$ cat src/rtl/dmem_port_arbiter.sv
// dmem_port_arbiter: shares one single-port vector data memory between the
// pipeline writeback port (priority) and a host/loader port. A bounded-wait
// counter forces a host grant after MAX_WAIT consecutive denials so the host
// is never starved. Read data returns one cycle after the grant, tagged to
// the port that issued it.
//
// Optional feature: define DMEM_ARB_LOCK_EN to add the host_lock input and
// the LOCKED state (host keeps the memory for atomic multi-word preload).
module dmem_port_arbiter #(
  parameter int unsigned vecSize      = 4,
  parameter int unsigned registerSize = 8,
  parameter int unsigned MAX_WAIT     = 4
) (
  input  logic                             clk,
  input  logic                             reset,
  // Pipeline writeback port
  input  logic                             pipe_req,
  input  logic                             pipe_we,
  input  logic [registerSize-1:0]          pipe_addr,
  input  logic [vecSize*registerSize-1:0]  pipe_wdata,
  output logic                             pipe_gnt,
  output logic                             pipe_rvalid,
  // Host / loader port
  input  logic                             host_req,
  input  logic                             host_we,
  input  logic [registerSize-1:0]          host_addr,
  input  logic [vecSize*registerSize-1:0]  host_wdata,
  output logic                             host_gnt,
  output logic                             host_rvalid,
`ifdef DMEM_ARB_LOCK_EN
  input  logic                             host_lock,
`endif
  // Shared read return
  output logic [vecSize*registerSize-1:0]  rdata,
  // Memory side
  output logic                             mem_we,
  output logic [registerSize-1:0]          mem_addr,
  output logic [vecSize*registerSize-1:0]  mem_wdata,
  input  logic [vecSize*registerSize-1:0]  mem_rdata
);

  localparam logic [registerSize-1:0] WaitLast = registerSize'(MAX_WAIT - 1);

  typedef enum logic [1:0] {
    StNormal    = 2'd0,
    StForceHost = 2'd1,
    StLocked    = 2'd2
  } state_e;

  state_e                  state_q, state_d;
  logic [registerSize-1:0] wait_q, wait_d;
  // {host read outstanding, pipe read outstanding}
  logic [1:0]              tag_q, tag_d;

  logic host_denied;

  // Same-cycle grant decode; nothing is granted while reset is held
  always_comb begin
    pipe_gnt = 1'b0;
    host_gnt = 1'b0;
    if (!reset) begin
      unique case (state_q)
        StNormal: begin
          pipe_gnt = pipe_req;
          host_gnt = host_req & ~pipe_req;
        end
        StForceHost, StLocked: begin
          host_gnt = host_req;
        end
        default: begin
          pipe_gnt = 1'b0;
          host_gnt = 1'b0;
        end
      endcase
    end
  end

  assign host_denied = host_req & ~host_gnt;

  // Next state, bounded-wait counter and read tag
  always_comb begin
    state_d = state_q;
    // Saturate at MAX_WAIT-1: the forced grant follows that denial anyway
    if (host_denied) begin
      wait_d = (wait_q == WaitLast) ? wait_q : wait_q + 1'b1;
    end else begin
      wait_d = '0;
    end
    tag_d = {host_gnt & ~host_we, pipe_gnt & ~pipe_we};

    case (state_q)
      StNormal: begin
        if (host_denied && (wait_q == WaitLast)) state_d = StForceHost;
      end
      StForceHost: begin
        state_d = StNormal;
      end
`ifdef DMEM_ARB_LOCK_EN
      StLocked: begin
        if (!host_lock) begin
          state_d = StNormal;
          wait_d  = '0;
        end
      end
`endif
      default: begin
        state_d = StNormal;
      end
    endcase

`ifdef DMEM_ARB_LOCK_EN
    // A granted host access that asks for the lock keeps the memory
    if (host_gnt && host_lock) state_d = StLocked;
`endif
  end

  // State, counter and tag registers with synchronous reset
  always_ff @(posedge clk) begin
    if (reset) begin
      state_q <= StNormal;
      wait_q  <= '0;
      tag_q   <= '0;
    end else begin
      state_q <= state_d;
      wait_q  <= wait_d;
      tag_q   <= tag_d;
    end
  end

  // Memory mux: granted port drives; idle defaults to pipe values, no write
  always_comb begin
    mem_we    = 1'b0;
    mem_addr  = pipe_addr;
    mem_wdata = pipe_wdata;
    if (host_gnt) begin
      mem_we    = host_we;
      mem_addr  = host_addr;
      mem_wdata = host_wdata;
    end else if (pipe_gnt) begin
      mem_we = pipe_we;
    end
  end

  // Outstanding reads are dropped when reset arrives
  assign pipe_rvalid = tag_q[0] & ~reset;
  assign host_rvalid = tag_q[1] & ~reset;
  assign rdata       = mem_rdata;

endmodule

$ cat config.mk
export PLATFORM = asap7
export DESIGN_NAME = dmem_port_arbiter
export DESIGN_NICKNAME = d
export VERILOG_FILES = /design/src/rtl/dmem_port_arbiter.sv
export SDC_FILE = /design/constraint.sdc
export NUM_CORES = 1
export LEC_CHECK = 0
export ABC_AREA = 1
export BUFFER_PORTS_ARGS = -buffer_cell BUFx3_ASAP7_75t_R
export CAP_MARGIN = 10
export CORE_MARGIN = 3
export CORE_UTILIZATION = 35
export CORNER = WC
export DETAILED_ROUTE_END_ITERATION = 7
export GPL_TIMING_DRIVEN = 0
export PLACE_DENSITY = 0.89
export SYNTH_ARGS = -nofsm -noshare
export SYNTH_HDL_FRONTEND = slang
export SYNTH_SLANG_ARGS = --single-unit
$ cat constraint.sdc
# times in ps, capacitances in fF
create_clock -name clk -period 390 [get_ports clk]
set_input_delay 39 -clock clk [delete_from_list [all_inputs] [get_ports clk]]
set_output_delay 39 -clock clk [all_outputs]
set_load 1 [all_outputs]
==> results of run 1 <==
==> power groups by stage <==
stage,logic (mW),registers (mW),clock network (mW)
4_1_cts,0.0674,0.0268,0.0170
2_1_floorplan,0.0292,0.0277,0
3_5_place_dp,0.0663,0.0278,0
6_report,0.0664,0.0268,0.0168
5_1_grt,0.0696,0.0267,0.0181
3_3_place_gp,0.0657,0.0278,0
==> sequential cells by signal, indices dropped and copies added, names as in the netlist <==
signal   count
tag_q        2
wait_q       8
state_q      1
==> worst paths after layout <==
kind              start          end  slack (ps)
min reg2reg   wait_q[7]    wait_q[7]         109
max          state_q[0]  mem_addr[4]           5
max reg2reg   wait_q[1]    wait_q[4]          97
min             host_we     tag_q[1]          12
==> worst max-delay path: stages (launching register included) <==
cell and delay (ps):
DFFHQNx1_ASAP7_75t_R 92, NAND2x2_ASAP7_75t_R 31, INVx4_ASAP7_75t_R 23, BUFx6f_ASAP7_75t_R 35, OA21x2_ASAP7_75t_R 37, AO21x2_ASAP7_75t_R 39
BUFx3_ASAP7_75t_R 29
==> cell type report <==
| cell class | count | area, um2 | share of cell area |
|---|---|---|---|
| sequential | 11 | 3.208 | 0.08682 |
| clock buffer | 4 | 0.2916 | 0.007893 |
| buffer | 44 | 4.082 | 0.1105 |
| tap | 54 | 1.575 | 0.04262 |
| multi-input combinational | 125 | 12.86 | 0.3481 |
| inverter | 10 | 0.5249 | 0.01421 |
| timing repair buffer | 165 | 14.41 | 0.3899 |
==> Yosys cell counts (all sizes together) <==
cell	number
DFFHQN	11
AO22	1
AO21	40
OR2	1
INV	10
NOR3	1
NOR2	15
NAND2	5
AND2	7
BUF	44
OA21	41
AO31	1
AOI21	4
OAI21	4
XOR2	3
NAND3	2
==> layer usage <==
metal  vias up  global-route usage
M1         949                   -
M5           0             0.07525
M3         246              0.1132
M4         136             0.06234
M2        1104             0.09836
M6           0                   0
M7           -                   0
==> cell usage in the layout (no fill, tap or decap), types with 3 or more instances in the layout <==
master / instances
INVx1_ASAP7_75t_R: 7
BUFx3_ASAP7_75t_R: 163
AO21x1_ASAP7_75t_R: 25
NOR2x1_ASAP7_75t_R: 13
BUFx5_ASAP7_75t_R: 4
AND2x2_ASAP7_75t_R: 7
OAI21x1_ASAP7_75t_R: 4
NAND2x1_ASAP7_75t_R: 3
AO21x2_ASAP7_75t_R: 15
AOI21x1_ASAP7_75t_R: 4
BUFx2_ASAP7_75t_R: 38
OA21x2_ASAP7_75t_R: 41
BUFx6f_ASAP7_75t_R: 7
DFFHQNx1_ASAP7_75t_R: 11
XOR2x2_ASAP7_75t_R: 3
==> logic make-up after synthesis <==
logic type | synth area share
AO/OA/AOI/OAI | 0.4514
buffers and inverters | 0.2129
AND/OR/NAND/NOR | 0.1550
flip-flops | 0.1571
XOR/XNOR | 0.02357
==> timing repair <==
| action | 4_1_cts | 5_1_grt |
|---|---|---|
| setup buffers | 3 | 0 |
| endpoints found under the hold margin | 0 | 0 |
| pin swaps | 1 | 8 |
| endpoints found under the setup margin | 41 | 41 |
| resized for setup | 9 | 1 |
==> run summary, run 1 <==
- run status: complete, no violations
- Bufs on Longest Clock Path: 2
- Remaining Overflow, GRT: 0
- Setup crit end kind: primary output
- Worst EP required: 351 ps
- CTS Hold Buffers Added: 0
- final-report hold violation count: 0
- first-pass GRT wire length: 1.521 mm
- wire length per cell after detailed routing: 2.743 um
- Die Wd: 13.64 um
- Core Util, Final: 0.6704
- Core Region: 55.11 um2
- number of cell rows: 27
- Syn-to-layout area delta: 81.00%
- H-Tree Depth: 1
- worst hold slack across all endpoints: 12.10 ps
- CP Class: reg -> out
- final non-filler cell total: 413
- Comb power frac: 0.604
- Fill cells: 375
- effective utilization at floorplan: 0.3704
- cell type with the highest aggregate area in the netlist: OA21x2_ASAP7_75t_R
- number of routed nets with antenna violations: 0
- vias per cell: 5.896
- launching element type of the critical path: register
- share of total power in the clock network: 0.153
- number of maximum-capacitance violations: 0
- detailed-router iteration count before antenna repair: 2
- area of placed instances: 36.16 um2
- Syn Std Cell Area: 20.41 um2
- Setup Slack @ Placement: 45.38 ps
- worst clock skew: 3.607 ps
- worst slew margin relative to its limit: 0.7419
- actual transition at the worst max-transition pin: 82.59 ps
- Via Count: 2,435
- Post-Syn Area per Cell: 0.1074 um2
- Arrival @ worst endpoint: 346 ps
- placed cell count: 406
- M4 routed wirelength: 223 um
- cell count after synthesis: 190
- Setup Total Neg Slack: 0 ps
- sequential element share of the synthesized area: 0.1571
- cell internal power dissipation: 0.07947 mW
- Iteration-0 DRC Markers: 29
- clock-pin slew of the registers on the worst-case setup and hold paths: 32 ps
- Worst Reg2Reg Path Length in Cells: 4
- share of total power in sequential cells: 0.243
- synth top area cells: OA21x2_ASAP7_75t_R (21%), DFFHQNx1_ASAP7_75t_R (16%), BUFx2_ASAP7_75t_R (11%), AO21x1_ASAP7_75t_R (11%), AO21x2_ASAP7_75t_R (7.5%)
- count of synthesis-stage warnings from yosys: 1
- Synth Net Count: 308
- net switching power figure: 0.03000 mW
- Final Routed Wirelength: 1.133 mm
- class of the worst hold path: in -> reg
- largest voltage drop on the vdd net: 0.7297 mV
- endpoints failing setup: 0
- post-route cell area: 36.95 um2
- net switching fraction of the power: 0.2728
- die outline area: 185.9 um2
- vias in the first global route: 2,459
- total clock buffers created by CTS: 3
- Final GP Congestion: 0.5416
- post-layout min period: 385.0 ps
- M2 Wirelength: 281 um
- CTS root buffer: BUFx2_ASAP7_75t_R
- RSZ-0062 raised after global routing: true
- WL M3: 394 um
- count of different cell masters after synthesis: 25
- Synth top area share: 0.2050
- #FFs+latches synth: 11
- setup slack of the critical path after layout: 4.986 ps
- uppermost signal routing layer after detailed routing: M5
- fraction of final layout cells with drive strength greater than 1: 0.8050
- fraction of the cycle the final worst path needs: 0.9872
- total global routing track utilization: 0.06898
- TritonCTS clock tree: built
- estimated wirelength of the detail-placed design: 1.061 mm
- total number of nets in the final design: 478
- total DRC errors in the routed layout: 0
- largest net degree at the start of global routing: 11
- highest net fanout along the worst path: 10
- Antenna Cells: 0
- die boundary height: 13.64 um
- worst skew pair latency: 59 ps
- Max Clk Rate: 2597 MHz
- CTS sink count: 11
- power per cell area: 2977 nW/um2
- total design power: 0.1100 mW
- max-slew violation total from the final report: 0
- I/O pin total: 195
- Port Buffer Count: 162
- Cells on Worst Hold Path: 3
- leakage power: 511.4 nW
No activity file was read; power rests on OpenSTA's default activity.
==> inputs of run 2 (changes only) <==
==> constraint.sdc (replaced) <==
# times in ps, capacitances in fF
create_clock -name clk -period 425 [get_ports clk]
set_input_delay 42.5 -clock clk [delete_from_list [all_inputs] [get_ports clk]]
set_output_delay 42.5 -clock clk [all_outputs]
set_load 1 [all_outputs]
==> run summary, run 2 (synthesized netlist as in run 1, its figures left out) <==
- Iteration-0 DRC Markers: 18
- effective utilization at floorplan: 0.3704
- Remaining Overflow, GRT: 0
- Final GP Congestion: 0.5416
- fraction of final layout cells with drive strength greater than 1: 0.8039
- post-cts resize count: 0
- largest registers in the final layout: wait_q x8, tag_q x2, state_q x1
- class of the worst hold path: in -> reg
- share of total power in the clock network: 0.154
- worst-path cell chain: NAND2x2 -> INVx2 -> BUFx3 -> OA21x2 -> AO21x2 -> BUFx3
- area taken by flip-flops and latches: 3.208 um2
- first-pass GRT wire length: 1.517 mm
- area of the multi-input gates: 12.86 um2
- number of cell rows: 27
- highest net fanout along the worst path: 10
- Bufs on Longest Clock Path: 2
- Worst EP required: 383 ps
- Comb power frac: 0.600
- worst clock skew: 3.619 ps
- CTS sink count: 11
- power per cell area: 2740 nW/um2
- Setup Slack @ Placement: 76.88 ps
- RSZ-0062 raised after global routing: false
- net switching fraction of the power: 0.2728
- run status: complete, no violations
- fraction of the cycle the final worst path needs: 0.9682
- Final Routed Wirelength: 1.132 mm
- launching element type of the critical path: register
- total design power: 0.1001 mW
- Core Region: 55.11 um2
- worst skew pair latency: 59 ps
- Port Buffer Count: 162
- max FFs per register: 8
- Die Wd: 13.64 um
- Arrival @ worst endpoint: 369 ps
- Setup Total Neg Slack: 0 ps
- Fill cells: 369
- die boundary height: 13.64 um
- share of total power in sequential cells: 0.245
- max-slew violation total from the final report: 0
- total DRC errors in the routed layout: 0
- TritonCTS clock tree: built
- slowest cell on the critical path: DFFHQNx1_ASAP7_75t_R
- most frequent standard cell in the layout excluding fill and tap cells: BUFx3_ASAP7_75t_R
- total number of nets in the final design: 476
- largest voltage drop on the vdd net: 0.6696 mV
- I/O pin total: 195
- final-report hold violation count: 0
- Syn-to-layout area delta: 78.93%
- Worst path max stage delay: 92 ps
- worst slew margin relative to its limit: 0.7419
- estimated wirelength of the detail-placed design: 1.061 mm
- net switching power figure: 0.02730 mW
- vias in the first global route: 2,422
- clock-pin slew of the registers on the worst-case setup and hold paths: 32 ps
- cell type with the highest occurrence count on the critical path: BUFx3_ASAP7_75t_R
- number of routed nets with antenna violations: 0
- setup slack of the critical path after layout: 13.52 ps
- endpoints failing setup: 0
- Via Count: 2,406
- detailed-router iteration count before antenna repair: 2
- number of maximum-capacitance violations: 0
- cell internal power dissipation: 0.07228 mW
- Setup crit end kind: primary output
- leakage power: 500.7 nW
- total clock buffers created by CTS: 3
- vias per cell: 5.854
- CTS root buffer: BUFx2_ASAP7_75t_R
- H-Tree Depth: 1
- largest net degree at the start of global routing: 11
- die outline area: 185.9 um2
- largest register by flop count: wait_q
- top library cells by usage in the layout, fill and taps aside: BUFx3_ASAP7_75t_R (166), OA21x2_ASAP7_75t_R (41), BUFx2_ASAP7_75t_R (37), AO21x1_ASAP7_75t_R (25), AO21x2_ASAP7_75t_R (15)
- CP Class: reg -> out
- Max Clk Rate: 2430 MHz
- actual transition at the worst max-transition pin: 82.59 ps
- total global routing track utilization: 0.06880
- count of buffers added by post-CTS timing repair for setup: 0
- Antenna Cells: 0
- CTS Hold Buffers Added: 0
- wire length per cell after detailed routing: 2.754 um
- post-layout min period: 411.5 ps
-- run 2: cell count changes in the layout (fill, tap and decap cells not counted), sizes merged --
cell | before | now
BUF | 213 | 211
-- run 2: cell type report --
type	count	area share
sequential	11	0.08782
inverter	10	0.01357
tap	54	0.04311
timing repair buffer	163	0.3900
clock buffer	4	0.007984
buffer	44	0.1054
multi-input combinational	125	0.3521
-- run 2: final timing paths --
check | start | to | slack (ps) | cells after the start
worst max-delay path | state_q[0] | mem_addr[4] | 14 | 6
worst min-delay path | host_we | tag_q[1] | 16 | 3
worst max register to register | wait_q[1] | wait_q[4] | 132 | 4
worst min register to register | wait_q[7] | wait_q[7] | 109 | 3
-- run 2: power groups by stage --
stage / logic (mW) / clock network [mW] / registers, mW
finish: 0.0601 / 0.0154 / 0.0246
global route: 0.0631 / 0.0166 / 0.0245
CTS: 0.0610 / 0.0156 / 0.0246
detailed placement: 0.0609 / 0 / 0.0255
global placement: 0.0603 / 0 / 0.0255
floorplan: 0.0268 / 0 / 0.0255
-- run 2: metrics by stage --
step | utilization | std cells | hold WS (ps) | instance area (um2)
detailed placement | 0.6561 | 406 | 84.44 | 36.16
finish | 0.6627 | 411 | 15.59 | 36.52
global route | 0.6627 | 411 | 14.18 | 36.52
CTS | 0.6614 | 410 | 15.16 | 36.45
global placement | 0.6561 | 406 | 83.44 | 36.16
floorplan | - | 190 | 59.25 | 20.41
-- run 2: per-layer routing --
metal	track usage	routed length, um	share of wire
M3	0.1119	387	0.34
M5	0.07503	233	0.21
M4	0.06234	223	0.20
M6	0	0	0
M7	0	0	0
M2	0.09911	287	0.25
-- run 2: worst max-delay path, delay by kind of cell, from the launching register on --
family / cells / cell delay [ps]
buffers and inverters: 3 / 103
AOI/OAI and AO/OA: 2 / 80
DFF: 1 / 92
and+or+nand+nor: 1 / 34
==> inputs of run 3 (changes only) <==
--- a/config.mk
+++ b/config.mk
@@ -6,7 +6,7 @@
 export NUM_CORES = 1
 export LEC_CHECK = 0
 export ABC_AREA = 1
-export BUFFER_PORTS_ARGS = -buffer_cell BUFx3_ASAP7_75t_R
+export BUFFER_PORTS_ARGS = -buffer_cell BUFx2_ASAP7_75t_R
 export CAP_MARGIN = 10
 export CORE_MARGIN = 3
 export CORE_UTILIZATION = 35
==> run summary, run 3 (synthesized netlist as in run 1, its figures left out) <==
- slowest cell on the critical path: DFFHQNx1_ASAP7_75t_R
- net switching fraction of the power: 0.2769
- clock-pin slew of the registers on the worst-case setup and hold paths: 35 ps
- Die Wd: 13.64 um
- worst clock skew: 4.743 ps
- post-layout min period: 407.0 ps
- Remaining Overflow, GRT: 0
- launching element type of the critical path: register
- cell internal power dissipation: 0.07068 mW
- endpoints failing setup: 0
- number of maximum-capacitance violations: 0
- effective utilization at floorplan: 0.3704
- TritonCTS clock tree: built
- share of total power in the clock network: 0.221
- actual transition at the worst max-transition pin: 87.85 ps
- Fill cells: 316
- area taken by flip-flops and latches: 3.208 um2
- area of the multi-input gates: 12.86 um2
- power per cell area: 2867 nW/um2
- die boundary height: 13.64 um
- wire length per cell after detailed routing: 2.662 um
- Iteration-0 DRC Markers: 9
- Max Clk Rate: 2457 MHz
- Setup crit end kind: primary output
- Final GP Congestion: 0.5489
- largest voltage drop on the vdd net: 1.149 mV
- CTS root buffer: BUFx2_ASAP7_75t_R
- detailed-router iteration count before antenna repair: 4
- Setup Total Neg Slack: 0 ps
- run status: complete, no violations
- estimated wirelength of the detail-placed design: 1.020 mm
- leakage power: 425.3 nW
- Bufs on Longest Clock Path: 2
- M2 Wirelength: 276 um
- fraction of the cycle the final worst path needs: 0.9576
- total clock buffers created by CTS: 3
- Antenna Cells: 0
- Via Count: 2,441
- CP Class: reg -> out
- M4 routed wirelength: 225 um
- Worst EP required: 383 ps
- Syn-to-layout area delta: 68.00%
- I/O pin total: 195
- Port Buffer Count: 162
- highest net fanout along the worst path: 10
- die outline area: 185.9 um2
- Worst path max stage delay: 93 ps
- largest register by flop count: wait_q
- class of the worst hold path: in -> reg
- first-pass GRT wire length: 1.452 mm
- number of cell rows: 27
- worst slew margin relative to its limit: 0.7255
- CTS Hold Buffers Added: 0
- Comb power frac: 0.530
- CTS sink count: 11
- net switching power figure: 0.02722 mW
- Final Routed Wirelength: 1.094 mm
- total number of nets in the final design: 476
- Arrival @ worst endpoint: 364 ps
- top library cells by usage in the layout, fill and taps aside: BUFx2_ASAP7_75t_R (198), OA21x2_ASAP7_75t_R (41), AO21x1_ASAP7_75t_R (25), AO21x2_ASAP7_75t_R (15), NOR2x1_ASAP7_75t_R (13)
- share of total power in sequential cells: 0.250
- vias in the first global route: 2,386
- worst hold slack across all endpoints: 16.49 ps
- crit path buf inv count: 3
- max-slew violation total from the final report: 0
- max FFs per register: 8
- total global routing track utilization: 0.06528
- uppermost signal routing layer after detailed routing: M5
- H-Tree Depth: 1
- worst skew pair latency: 61 ps
- number of routed nets with antenna violations: 0
- worst-path cell chain: NAND2x2 -> INVx2 -> BUFx3 -> OA21x2 -> AO21x2 -> BUFx2
- largest registers in the final layout: wait_q x8, tag_q x2, state_q x1
- final-report hold violation count: 0
- RSZ-0062 raised after global routing: false
- Setup Slack @ Placement: 71.77 ps
- top cell family by delay on the critical path: buffers and inverters
- total DRC errors in the routed layout: 0
- WL M3: 363 um
- vias per cell: 5.939
- most frequent standard cell in the layout excluding fill and tap cells: BUFx2_ASAP7_75t_R
- fraction of final layout cells with drive strength greater than 1: 0.8039
- setup slack of the critical path after layout: 18.03 ps
- Core Region: 55.11 um2
- largest net degree at the start of global routing: 11
[run 3: final timing paths]
check        startpoint             to  slack (ps)  cells after the start
max          state_q[0]  mem_wdata[30]          18                      6
min             host_we       tag_q[1]          16                      3
max reg2reg   wait_q[1]      wait_q[4]         129                      4
min reg2reg   wait_q[7]      wait_q[7]         111                      3
[run 3: through the flow]
| stage | power [mW] | utilization | instance area, um2 | std cells |
|---|---|---|---|---|
| 6_report | 0.09833 | 0.6222 | 34.29 | 411 |
| 5_1_grt | 0.1021 | 0.6222 | 34.29 | 411 |
| 4_1_cts | 0.09948 | 0.6222 | 34.29 | 411 |
| 3_3_place_gp | 0.07780 | 0.6132 | 33.80 | 406 |
| 2_1_floorplan | 0.05228 | - | 20.41 | 190 |
| 3_5_place_dp | 0.07823 | 0.6132 | 33.80 | 406 |
[run 3: metal layers]
metal	up-vias	track usage
M1	945	-
M2	1116	0.09498
M3	243	0.1011
M4	137	0.06299
M5	0	0.07305
M6	0	0
M7	-	0
[run 3: power groups by stage]
stage	clock, mW	sequential (mW)	combinational [mW]
after floorplan	0	0.0255	0.0268
after CTS	0.0219	0.0245	0.0530
after global placement	0	0.0255	0.0523
final	0.0217	0.0245	0.0521
after global routing	0.0226	0.0245	0.0549
after detailed placement	0	0.0255	0.0528
[run 3: cell type report]
cell class                      count  area share
Inverter                           10     0.01446
Clock buffer                        4     0.01233
Sequential cell                    11     0.09354
Tap cell                           54     0.04592
Buffer                             44      0.1122
Multi-Input combinational cell    125      0.3750
Timing Repair Buffer              163      0.3465
[run 3: what timing repair did]
action | in CTS | in global routing
setup buffers | 1 | 0
gates resized for setup | 0 | 0
endpoints found under the hold margin | 0 | 0
endpoints found under the setup margin | 13 | 0
[run 3: worst min-delay path, cell delays in order]
cell and delay (ps):
BUFx2_ASAP7_75t_R 21, INVx1_ASAP7_75t_R 10, AND2x2_ASAP7_75t_R 28
